**src/rtl/lcd_read_charactor_4bit.sv**
```systemverilog
// -----------------------------------------------------------------------------
// lcd_read_charactor_4bit
// Read side of an HD44780 LCD on a 4-bit bus. It performs a status read
// (RS=0: busy flag and address counter) or a data read (RS=1: DDRAM/CGRAM).
// Each read uses two E strobes: the upper nibble first, then the lower nibble.
// In busy-wait mode the status read repeats until BF clears or the poll
// limit is reached.
//
// Parameters
//   SETUP_CYC   cycles from RS/RW valid to the first E rise
//   E_HIGH_CYC  cycles E is held high per strobe (data sampled as E falls)
//   E_LOW_CYC   cycles E is held low after each strobe
//   MAX_POLLS   number of extra status re-reads allowed while BF=1 (1..255)
//
// Ports
//   clk          in   system clock
//   reset        in   synchronous reset, active low
//   req          in   start a read (accepted only while ready=1)
//   sel_data     in   0 = status read, 1 = data read
//   wait_busy    in   with sel_data=0: repeat the read while BF=1
//   ready        out  idle and able to accept req
//   valid        out  one-cycle pulse, rd_byte is valid
//   rd_byte      out  byte read {upper nibble, lower nibble}
//   busy_flag    out  BF from the last status read
//   addr_count   out  address counter from the last status read
//   timeout      out  poll limit reached while BF was still 1 (set with valid)
//   rd_active    out  read in progress; the top level tristates D4-D7
//   rs, rw, e    out  LCD control lines
//   lcd_data_in  in   D4-D7 as driven by the LCD
// -----------------------------------------------------------------------------
module lcd_read_charactor_4bit #(
    parameter int SETUP_CYC  = 2,
    parameter int E_HIGH_CYC = 4,
    parameter int E_LOW_CYC  = 4,
    parameter int MAX_POLLS  = 255
) (
    input  logic       clk,
    input  logic       reset,
    input  logic       req,
    input  logic       sel_data,
    input  logic       wait_busy,
    output logic       ready,
    output logic       valid,
    output logic [7:0] rd_byte,
    output logic       busy_flag,
    output logic [6:0] addr_count,
    output logic       timeout,
    output logic       rd_active,
    output logic       rs,
    output logic       rw,
    output logic       e,
    input  logic [3:0] lcd_data_in
);

    // state    | meaning
    // ---------+-----------------------------------------------------------
    // ST_IDLE  | waiting for req; ready=1
    // ST_SETUP | RS/RW driven, E low, address setup time
    // ST_E1_HI | E high for the upper nibble
    // ST_E1_LO | E low after the upper nibble (captured on entry)
    // ST_E2_HI | E high for the lower nibble
    // ST_E2_LO | E low after the lower nibble; then re-poll or finish
    // ST_DONE  | valid=1 for one cycle, RS/RW released
    typedef enum logic [2:0] {
        ST_IDLE  = 3'd0,
        ST_SETUP = 3'd1,
        ST_E1_HI = 3'd2,
        ST_E1_LO = 3'd3,
        ST_E2_HI = 3'd4,
        ST_E2_LO = 3'd5,
        ST_DONE  = 3'd6
    } state_t;

    localparam logic [7:0] LD_SETUP = 8'(SETUP_CYC - 1);
    localparam logic [7:0] LD_HIGH  = 8'(E_HIGH_CYC - 1);
    localparam logic [7:0] LD_LOW   = 8'(E_LOW_CYC - 1);
    localparam logic [7:0] POLL_MAX = 8'(MAX_POLLS);

    state_t     r_state;
    state_t     w_state_nxt;

    logic [7:0] r_cnt;
    logic [7:0] w_cnt_load;
    logic       w_tc;

    logic       r_sel;
    logic       r_wait;
    logic [7:0] r_polls;
    logic [3:0] r_hi;
    logic [3:0] r_lo;
    logic [7:0] r_rd_byte;
    logic       r_busy_flag;
    logic [6:0] r_addr_count;
    logic       r_timeout;

    logic       w_accept;
    logic       w_cap_hi;
    logic       w_cap_lo;
    logic       w_end_read;
    logic       w_repoll;
    logic       w_finish;

    // Phase timer: a down-counter loaded on every state change with the
    // new state's duration minus one; the state ends at terminal count.
    assign w_tc = (r_cnt == 8'd0);

    // BF is bit 3 of the upper nibble captured during this read.
    assign w_repoll   = r_wait & ~r_sel & r_hi[3] & (r_polls < POLL_MAX);

    assign w_accept   = (r_state == ST_IDLE)  && req;
    assign w_cap_hi   = (r_state == ST_E1_HI) && w_tc;
    assign w_cap_lo   = (r_state == ST_E2_HI) && w_tc;
    assign w_end_read = (r_state == ST_E2_LO) && w_tc;
    assign w_finish   = w_end_read && !w_repoll;

    // ---------------------------------------------------------------- state
    always_ff @(posedge clk) begin
        if (!reset) begin
            r_state <= ST_IDLE;
        end else begin
            r_state <= w_state_nxt;
        end
    end

    // ----------------------------------------------------------- next state
    always_comb begin
        w_state_nxt = r_state;
        case (r_state)
            ST_IDLE:  if (req)  w_state_nxt = ST_SETUP;
            ST_SETUP: if (w_tc) w_state_nxt = ST_E1_HI;
            ST_E1_HI: if (w_tc) w_state_nxt = ST_E1_LO;
            ST_E1_LO: if (w_tc) w_state_nxt = ST_E2_HI;
            ST_E2_HI: if (w_tc) w_state_nxt = ST_E2_LO;
            ST_E2_LO: if (w_tc) w_state_nxt = w_repoll ? ST_SETUP : ST_DONE;
            ST_DONE:  w_state_nxt = ST_IDLE;
            default:  w_state_nxt = ST_IDLE;
        endcase
    end

    always_comb begin
        w_cnt_load = 8'd0;
        case (w_state_nxt)
            ST_SETUP:           w_cnt_load = LD_SETUP;
            ST_E1_HI, ST_E2_HI: w_cnt_load = LD_HIGH;
            ST_E1_LO, ST_E2_LO: w_cnt_load = LD_LOW;
            default:            w_cnt_load = 8'd0;
        endcase
    end

    // ------------------------------------------------------------- datapath
    always_ff @(posedge clk) begin
        if (!reset) begin
            r_cnt        <= 8'd0;
            r_sel        <= 1'b0;
            r_wait       <= 1'b0;
            r_polls      <= 8'd0;
            r_hi         <= 4'd0;
            r_lo         <= 4'd0;
            r_rd_byte    <= 8'd0;
            r_busy_flag  <= 1'b0;
            r_addr_count <= 7'd0;
            r_timeout    <= 1'b0;
        end else begin
            if (w_state_nxt != r_state) begin
                r_cnt <= w_cnt_load;
            end else if (!w_tc) begin
                r_cnt <= r_cnt - 8'd1;
            end

            if (w_accept) begin
                r_sel   <= sel_data;
                r_wait  <= wait_busy;
                r_polls <= 8'd0;
            end

            // Sample on the clock edge where E goes low.
            if (w_cap_hi) begin
                r_hi <= lcd_data_in;
            end
            if (w_cap_lo) begin
                r_lo <= lcd_data_in;
            end

            if (w_end_read && w_repoll) begin
                r_polls <= r_polls + 8'd1;
            end

            if (w_finish) begin
                r_rd_byte <= {r_hi, r_lo};
                if (!r_sel) begin
                    r_busy_flag  <= r_hi[3];
                    r_addr_count <= {r_hi[2:0], r_lo};
                end
                // Finishing a busy-wait status read with BF still set can
                // only mean the poll budget ran out.
                r_timeout <= r_wait & ~r_sel & r_hi[3];
            end
        end
    end

    // -------------------------------------------------------------- outputs
    // Control lines decode straight from the state register, so RS/RW can
    // only change on state boundaries where E is already low.
    always_comb begin
        ready     = (r_state == ST_IDLE);
        valid     = (r_state == ST_DONE);
        rd_active = (r_state != ST_IDLE);
        e         = (r_state == ST_E1_HI) || (r_state == ST_E2_HI);
        rw        = (r_state == ST_SETUP) || (r_state == ST_E1_HI) ||
                    (r_state == ST_E1_LO) || (r_state == ST_E2_HI) ||
                    (r_state == ST_E2_LO);
        rs        = rw & r_sel;
    end

    assign rd_byte    = r_rd_byte;
    assign busy_flag  = r_busy_flag;
    assign addr_count = r_addr_count;
    assign timeout    = r_timeout;

endmodule

```
**config.mk**
```make
export PLATFORM = ihp-sg13g2
export DESIGN_NAME = lcd_read_charactor_4bit
export DESIGN_NICKNAME = d
export VERILOG_FILES = /design/src/rtl/lcd_read_charactor_4bit.sv
export SDC_FILE = /design/constraint.sdc
export NUM_CORES = 1
export LEC_CHECK = 0
export BUFFER_PORTS_ARGS = -buffer_cell sg13g2_buf_2
export CAP_MARGIN = 20
export CORE_ASPECT_RATIO = 2
export CORE_MARGIN = 20
export CORE_UTILIZATION = 52
export DETAILED_ROUTE_END_ITERATION = 8
export GPL_TIMING_DRIVEN = 0
export PLACE_DENSITY = 0.82
export RECOVER_POWER = 100
export SETUP_SLACK_MARGIN = 0.02
export SLEW_MARGIN = 15
export SYNTH_ARGS = -nofsm -noshare
export SYNTH_HDL_FRONTEND = slang
export SYNTH_SLANG_ARGS = --single-unit
```
**constraint.sdc**
```tcl
create_clock -name clk -period 1.4 [get_ports clk]
set_clock_uncertainty 0.15 [all_clocks]
set_input_delay 0.14 -clock clk [delete_from_list [all_inputs] [get_ports clk]]
set_output_delay 0.14 -clock clk [all_outputs]
set_load 0.1 [all_outputs]
```
==> results of run 1 <==
==> layer usage <==
layer   vias to the layer above  wire length [um]
Metal3                       70              2900
Metal2                      966              5190
Metal1                     1104                 -
Metal5                        -                10
Metal4                        3               416
==> cell usage after synthesis (2+ instances only) <==
cell type and n:
buf_2 4, and2_1 19, xnor2_1 2, a22oi_1 2
buf_1 5, inv_1 3, nor3_1 6, a21oi_1 15
mux2_1 17, buf_4 2, nand3b_1 5, o21ai_1 17
or3_1 3, nor2b_1 2, dfrbpq_1 46, a21o_1 5
nand4_1 6, nand3_1 15, and4_1 2, nand2b_1 9
xor2_1 2, or2_1 5, nand2_1 27, nor2_1 11
==> layout make-up <==
type                            instances  area [um^2]  share of cell area (%)
Sequential cell                        46         2290                    40.6
Multi-Input combinational cell        176         1870                    33.1
Timing Repair Buffer                   83          816                    14.5
Tie cell                               46          334                    5.92
Clock buffer                           14          167                    2.96
Buffer                                  9          123                    2.19
Inverter                                4         34.5                   0.612
Clock inverter                          2         10.9                   0.193
==> repair_timing <==
item,CTS,global route
hold endpoints to repair,2,1
hold buffers,4,1
pin swaps,13,10
setup buffers,26,14
gates resized for setup,28,19
endpoints found under the setup margin,41,38
cloned,0,0
==> worst reg2reg max path: stages, from the launching register on <==
cell and delay, ps:
dfrbpq_2 200, nand3b_1 180, nor4_2 190, buf_1 110, nand2b_1 60, buf_2 80
buf_8 90, mux2_1 140, and2_1 90
==> kinds of logic (layout without fill, tap and decap cells) <==
kind of cell	Yosys count	in the layout	share of synthesized area, %
and+or+nand+nor	114	114	24.9
DFF	46	46	53.6
AOI/OAI and AO/OA	41	41	9.63
muxes	17	17	7.34
buffers and inverters	15	112	2.98
xor gates and xnor gates	4	4	1.38
other	1	46	0.173
==> state kept, by name, summed over array words and instances, names as in the netlist <==
name and flops:
r_wait 1, addr_count 7, rd_byte 8, r_cnt 8, busy_flag 1, r_state 3, r_hi 4, timeout 1
r_lo 4, r_sel 1, r_polls 8
==> how the worst max path moves through the flow <==
stage / to / from / cells after the start / slack [ps]
final: rd_byte[5] / r_state[1] / 8 / -7
after global routing: rd_byte[4] / r_state[1] / 8 / -90
after CTS: r_polls[5] / r_cnt[2] / 7 / 20
after detailed placement: addr_count[0] / r_cnt[0] / 8 / -310
after global placement: r_hi[1] / r_cnt[0] / 5 / -150
after floorplan: rs / r_state[2] / 4 / -60
==> per-stage QoR <==
step | std cells | total power, uW
3_5_place_dp | 323 | 3110
6_report | 380 | 3940
4_1_cts | 368 | 3820
3_3_place_gp | 314 | 3070
5_1_grt | 380 | 4100
2_1_floorplan | 283 | 2880
==> report_power, final <==
part	internal, uW	switching (uW)
logic	512	812
clock network	281	305
registers	1950	73.6
total	2750	1190
==> impl_metrics.py, run 1 <==
metrics = {
    "status": {
        "outcome": "finished, violations left",
        "violations": "setup timing",
    },
    "die": {
        "rows": 32,
        "dieArea_um2": 17300,
        "die_h_um": 167,
        "nWellTaps": 0,
        "die_w_um": 104,
        "boundaryPins": 32,
        "coreArea_um2": 7660,
        "start_util_pct": 54.8,
    },
    "detailed_routing": {
        "wl_per_cell_um": 22.4,
        "antenna_left": 0,
        "drt_iter0_drc": 109,
        "dr.pass1.iters": 4,
        "viasPerCell": 5.64,
        "route.detailed.drc": 0,
        "vias": 2143,
        "drt_wl_total_um": 8510,
    },
    "hold_path": {
        "hold_depth": 3,
        "hp-start": "lcd_data_in[3]",
        "hold_class": "input pin to register",
        "hold_end": "r_lo[3]",
    },
    "timing": {
        "hold_viol_final": 0,
        "drv_fanout": 0,
        "setup_tns_ps": -6.57,
        "tightest_slew_ps": 428,
        "setup_violations": 1,
        "fmax_ghz": 0.711,
        "drv_slew": 0,
        "timing.final.ws_setup_ps": -6.57,
        "final.period_utilization_pct": 100,
        "hold_ws_ps": 24.7,
        "min_period_ps": 1410,
        "maxSlewHeadroom_pct": 82.9,
        "rsz0062_at_grt": "yes",
    },
    "placement": {
        "place_hpwl_um": 5960,
        "gp_congestion": 0.494,
        "port-buffer-count": 31,
        "place_area_um2": 4940,
        "post-place-ws_ps": -311,
    },
    "synthesis": {
        "ys.warnings.count": 1,
        "synth_top_area_share_pct": 53.6,
        "synth_cells": 238,
        "ys_seq_elements": 46,
        "synth_flop_cell": "dfrbpq_1",
        "syn-mean-instance-area_um2": 17.7,
        "synth_area_leaders": "dfrbpq_1 54%, mux2_1 7.3%, nand2_1 4.7%",
        "synth.cell_area_um2": 4200,
        "seq_area_frac_synth_pct": 53.6,
        "synthDistinctLibCells": 32,
        "yosys.area.top_type": "dfrbpq_1",
    },
    "final_layout": {
        "final_area_um2": 5640,
        "final_common_cell": "buf_1",
        "drive_gt1_share_pct": 18.7,
        "final_core_util_pct": 73.6,
        "antenna_cells": 0,
        "nNetsFinal": 384,
        "synthToLayoutAreaGrowth_pct": 34.2,
        "n_fill_cell": 354,
        "final_cell_mix": "64 x buf_1, 46 x tiehi, 28 x dfrbpq_1",
    },
    "setup_path": {
        "cpMaxStageDelayCell": "dfrbpq_2",
        "crit_type": "register to register",
        "crit_path_end_kind": "register",
        "start_kind": "register",
        "critPathArrivalTime_ps": 1370,
        "path_cells": "nand3b_1 > nor4_2 > buf_1 > nand2b_1 > buf_2 > buf_8 > mux2_1 > and2_1",
        "slowest_delay_ps": 200,
        "reg2reg_slack_ps": -7,
        "cp_top_family": "simple AND/OR/NAND/NOR gates",
        "rr_worst_depth": 8,
        "critPathBufInv": 3,
        "cp_max_fo": 8,
        "cp.required_ps": 1370,
        "reg2reg_from": "r_state[1]",
        "reg2reg_to": "rd_byte[5]",
    },
    "grt": {
        "grt_pass1_vias": 1976,
        "grtUsageTotal_pct": 7.04,
        "antenna_found_initial": 0,
        "metal2_usage_pct": 21.5,
        "grt_pass1_wl_um": 13000,
        "globalRouteOverflowTotal": 0,
        "grt_max_degree": 9,
        "grt-busiest-layer": "Metal2",
        "metal4_usage_pct": 0.0835,
        "grt_util_metal3_pct": 8.31,
    },
    "clock_network": {
        "root_buffer": "buf_4",
        "clk_pin_slew_ps": 50,
        "cts_buffer_depth": 2,
        "h-tree-depth": 3,
        "clk_latency_ps": 240,
        "numCtsBuffers": 9,
        "cts.sinks": 46,
        "tritoncts": "done",
    },
    "power": {
        "p_leak_uw": 0.161,
        "power.density_nw_per_um2": 698,
        "peakVddDrop_uv": 11500,
    },
    "run": {
        "drv_cap": 0,
    },
}
Power figures use the tool's default switching activity.
==> run 2, diff against run 1 <==
--- a/config.mk
+++ b/config.mk
@@ -7,9 +7,9 @@
 export LEC_CHECK = 0
 export BUFFER_PORTS_ARGS = -buffer_cell sg13g2_buf_2
 export CAP_MARGIN = 20
-export CORE_ASPECT_RATIO = 2
 export CORE_MARGIN = 20
 export CORE_UTILIZATION = 52
+export CTS_BUF_LIST = sg13g2_buf_16
 export DETAILED_ROUTE_END_ITERATION = 8
 export GPL_TIMING_DRIVEN = 0
 export PLACE_DENSITY = 0.82
==> constraint.sdc (replaced) <==
create_clock -name clk -period 1.4 [get_ports clk]
set_clock_uncertainty 0.15 [all_clocks]
set_input_delay 0.14 -clock clk [delete_from_list [all_inputs] [get_ports clk]]
set_output_delay 0.14 -clock clk [all_outputs]
set_load 0.01 [all_outputs]
==> impl_metrics.py, run 2 (synthesis gave the netlist of run 1 again) <==
metrics = {
    "status": {
        "outcome": "complete, no violations",
    },
    "grt": {
        "grtUsageTotal_pct": 6.41,
        "grt_pass1_vias": 1968,
        "grt_pass1_wl_um": 12200,
        "grt_max_degree": 9,
        "antenna_found_initial": 0,
        "globalRouteOverflowTotal": 0,
    },
    "setup_path": {
        "start_kind": "register",
        "cp_top_family": "simple AND/OR/NAND/NOR gates",
        "crit_path_end_kind": "register",
        "reg2reg_from": "r_cnt[6]",
        "crit_type": "register to register",
        "cp-startpoint": "r_cnt[6]",
        "cpMaxStageDelayCell": "dfrbpq_2",
        "reg2reg_slack_ps": 40,
        "path_cells": "or3_1 > nor4_2 > nand2b_1 > buf_8 > buf_16 > mux2_1 > and2_1",
        "cp.required_ps": 1290,
        "slowest_delay_ps": 190,
        "critPathArrivalTime_ps": 1250,
        "critPathBufInv": 2,
        "cp_max_fo": 8,
    },
    "detailed_routing": {
        "wl_per_cell_um": 23.1,
        "dr.pass1.iters": 4,
        "route.metal3.wl_um": 3250,
        "route.detailed.drc": 0,
        "drt_wl_total_um": 8210,
        "antenna_left": 0,
        "vias": 2006,
        "drt_iter0_drc": 97,
        "wl_metal2_um": 4550,
        "viasPerCell": 5.65,
        "route.metal4.wl_um": 368,
    },
    "hold_path": {
        "hp-start": "wait_busy",
        "hold_class": "input pin to register",
    },
    "timing": {
        "hold_viol_final": 0,
        "fmax_ghz": 0.737,
        "setup_violations": 0,
        "final.period_utilization_pct": 96.9,
        "maxSlewHeadroom_pct": 92.0,
        "setup_tns_ps": 0,
        "drv_slew": 0,
        "drv_fanout": 0,
        "rsz0062_at_grt": "yes",
        "tightest_slew_ps": 201,
        "min_period_ps": 1360,
    },
    "placement": {
        "port-buffer-count": 31,
        "dp_cells": 323,
        "place_hpwl_um": 5830,
        "gp_congestion": 0.507,
    },
    "die": {
        "rows": 23,
        "die_w_um": 130,
        "nWellTaps": 0,
        "coreArea_um2": 7760,
        "die_h_um": 130,
        "dieArea_um2": 16900,
        "boundaryPins": 32,
        "start_util_pct": 54.1,
    },
    "run": {
        "drv_cap": 0,
    },
    "power": {
        "power_uw": 4320,
        "peakVddDrop_uv": 5590,
        "p_leak_uw": 0.174,
        "power.density_nw_per_um2": 768,
    },
    "final_layout": {
        "final_common_cell": "tiehi",
        "nNetsFinal": 364,
        "fin_cells": 355,
        "antenna_cells": 0,
        "final_cell_mix": "46 x tiehi, 37 x buf_1, 32 x dfrbpq_1",
        "n_fill_cell": 335,
        "drive_gt1_share_pct": 20.3,
        "synthToLayoutAreaGrowth_pct": 33.9,
    },
    "clock_network": {
        "cts.sinks": 46,
        "clk_latency_ps": 160,
        "h-tree-depth": 3,
        "root_buffer": "buf_16",
        "numCtsBuffers": 9,
        "clk_pin_slew_ps": 20,
        "tritoncts": "done",
        "cts_buffer_depth": 2,
    },
}
==> run 2: cell types whose count changed in the layout (fill, tap and decap cells not counted), moves of 2 or more <==
cell,delta
dlygate4sd3_1,-3
buf_16,+8
dfrbpq_1,+4
buf_2,+9
a21oi_1,-2
dfrbpq_2,-4
buf_4,-9
a21oi_2,+2
buf_8,-3
buf_1,-27
==> run 2: layout make-up <==
| type | count | area, um^2 | area share, % |
|---|---|---|---|
| buffer | 10 | 114 | 2.03 |
| clock buffer | 9 | 408 | 7.26 |
| clock inverter | 2 | 10.9 | 0.193 |
| inverter | 4 | 27.2 | 0.484 |
| multi-input combinational | 176 | 1870 | 33.2 |
| sequential | 46 | 2280 | 40.5 |
| tie | 46 | 334 | 5.93 |
| timing repair buffer | 62 | 582 | 10.4 |
==> run 2: layer usage <==
layer	global-route usage (%)	vias to the layer above	part of all wire, %
Metal4	0	2	4.5
Metal2	17.0	880	55
Metal3	9.62	71	40
Metal5	0	-	0.46
Metal1	-	1053	-
==> run 2: path summary, 6_finish.rpt <==
kind,to,cells past startpoint
max,rd_byte[0],7
min,r_wait,3
max reg2reg,rd_byte[0],7
min reg2reg,addr_count[1],2
==> run 2: report_power, final <==
part	switching (uW)	internal [uW]
Clock	393	937
Combinational	537	427
Sequential	71.5	1960
Total	1000	3320
==> run 2: worst min-delay path, stage by stage <==
cell and delay (ps):
buf_2 70, nand3_1 40, a21oi_1 60
==> run 2: timing repair <==
item                       in CTS  in global routing
setup endpoints to repair      41                 37
resized for setup              18                 25
cloned                          0                  0
pin swaps                      10                 11
setup buffers                  12                  9
hold endpoints to repair        1                  0
hold buffers                    1                  0
==> run 2: through the flow <==
stage          hold WS [ps]  utilization, %  cell area, um^2  worst slack (ps)
3_5_place_dp            131            62.8             4880              -267
3_3_place_gp            126            62.0             4810              -118
2_1_floorplan          97.3               -             4530              79.7
6_report               39.3            72.5             5630              42.9
4_1_cts                29.9            70.4             5460              10.7
5_1_grt                38.6            72.5             5630             -16.1
==> run 3, diff against run 2 <==
--- a/config.mk
+++ b/config.mk
@@ -8,11 +8,11 @@
 export BUFFER_PORTS_ARGS = -buffer_cell sg13g2_buf_2
 export CAP_MARGIN = 20
 export CORE_MARGIN = 20
-export CORE_UTILIZATION = 52
+export CORE_UTILIZATION = 30
 export CTS_BUF_LIST = sg13g2_buf_16
 export DETAILED_ROUTE_END_ITERATION = 8
 export GPL_TIMING_DRIVEN = 0
-export PLACE_DENSITY = 0.82
+export PLACE_DENSITY = 0.53
 export RECOVER_POWER = 100
 export SETUP_SLACK_MARGIN = 0.02
 export SLEW_MARGIN = 15
==> impl_metrics.py, run 3 (synthesis gave the netlist of run 1 again) <==
metrics = {
    "timing": {
        "setup_violations": 0,
        "final.period_utilization_pct": 97.8,
        "hold_viol_final": 0,
        "fmax_ghz": 0.730,
        "maxSlewHeadroom_pct": 91.7,
        "drv_fanout": 0,
        "tightest_slew_ps": 207,
        "min_period_ps": 1370,
        "setup_tns_ps": 0,
        "rsz0062_at_grt": "yes",
        "drv_slew": 0,
        "hold_ws_ps": 11.3,
    },
    "placement": {
        "place_area_um2": 4880,
        "place_hpwl_um": 5860,
        "port-buffer-count": 31,
        "gp_congestion": 0.483,
    },
    "detailed_routing": {
        "viasPerCell": 5.20,
        "wl_per_cell_um": 23.0,
        "route.metal3.wl_um": 3700,
        "top_layer": "Metal4",
        "drt_iter0_drc": 57,
        "dr.pass1.iters": 4,
        "route.detailed.drc": 0,
        "wl_metal2_um": 4750,
        "antenna_left": 0,
        "vias": 1923,
        "route.metal4.wl_um": 45,
        "drt_wl_total_um": 8490,
    },
    "die": {
        "rows": 30,
        "start_util_pct": 31.4,
        "die_h_um": 158,
        "dieArea_um2": 25100,
        "coreArea_um2": 13400,
        "die_w_um": 158,
        "nWellTaps": 0,
        "boundaryPins": 32,
    },
    "grt": {
        "globalRouteOverflowTotal": 0,
        "grt_pass1_vias": 1960,
        "antenna_found_initial": 0,
        "grt_pass1_wl_um": 12800,
        "grt_max_degree": 9,
        "grtUsageTotal_pct": 4.67,
    },
    "setup_path": {
        "cp_max_fo": 7,
        "crit_type": "register to register",
        "reg2reg_to": "r_polls[1]",
        "critPathArrivalTime_ps": 1270,
        "rr_worst_depth": 7,
        "reg2reg_slack_ps": 30,
        "start_kind": "register",
        "cp.required_ps": 1300,
        "reg2reg_from": "r_polls[0]",
        "crit_path_end_kind": "register",
    },
    "status": {
        "outcome": "complete, no violations",
    },
    "clock_network": {
        "root_buffer": "buf_16",
        "cts_buffer_depth": 2,
        "h-tree-depth": 3,
        "numCtsBuffers": 9,
        "clk_pin_slew_ps": 20,
        "tritoncts": "done",
        "cts.sinks": 46,
        "clk_latency_ps": 160,
    },
    "hold_path": {
        "hold_class": "input pin to register",
        "hold_end": "r_sel",
        "hp-start": "sel_data",
        "hold_depth": 3,
    },
    "final_layout": {
        "final_core_util_pct": 43.3,
        "drive_gt1_share_pct": 19.2,
        "final_area_um2": 5790,
        "nNetsFinal": 379,
        "final_common_cell": "buf_1",
        "antenna_cells": 0,
        "final_cell_mix": "52 x buf_1, 46 x tiehi, 32 x dfrbpq_1",
        "synthToLayoutAreaGrowth_pct": 37.9,
    },
    "power": {
        "power.density_nw_per_um2": 755,
        "p_leak_uw": 0.504,
        "peakVddDrop_uv": 22700,
    },
    "run": {
        "drv_cap": 0,
    },
}
-- run 3: metrics by stage --
step	worst slack [ps]	power [uW]	std cells
floorplan	79.7	2570	283
global placement	-200	2780	314
detailed placement	-366	2790	323
CTS	21.8	4280	353
global route	-43.7	4540	370
finish	30.2	4370	370
-- run 3: power by group --
group          switching [uW]  internal (uW)
logic                     540            455
clock network             412            938
registers                67.7           1960
total                    1020           3350
-- run 3: what timing repair did --
item / in CTS / in global routing
setup buffers: 20 / 17
setup endpoints to repair: 38 / 40
hold buffers: 0 / 0
gates resized for setup: 27 / 26
pin swaps: 12 / 16
-- run 3: worst max-delay path by stage --
stage	start	endpoint	slack (ps)
after CTS	r_polls[2]	addr_count[0]	20
final	r_polls[0]	r_polls[1]	30
after floorplan	r_cnt[0]	r_hi[3]	80
after global routing	r_polls[0]	r_polls[4]	-40
after detailed placement	r_state[1]	timeout	-370
after global placement	r_polls[0]	r_polls[5]	-200
-- run 3: final cells by class --
cell class,instances,area (um^2)
Clock inverter,2,10.9
Multi-Input combinational cell,176,1860
Sequential cell,46,2280
Fill cell,838,7600
Inverter,4,27.2
Timing Repair Buffer,77,744
Tie cell,46,334
Clock buffer,9,408
Buffer,10,132
-- run 3: per-layer routing --
layer	vias up	global-route usage [%]
Metal3	10	7.74
Metal5	-	0
Metal1	1087	-
Metal2	826	11.3
Metal4	0	0
-- run 3: worst max-delay path, cell delays in order, from the launching register on --
cell and delay, ps:
dfrbpq_2 200, and4_2 200, a21oi_2 70, buf_2 100, buf_8 80, a221oi_1 170
buf_4 170, a21o_1 110
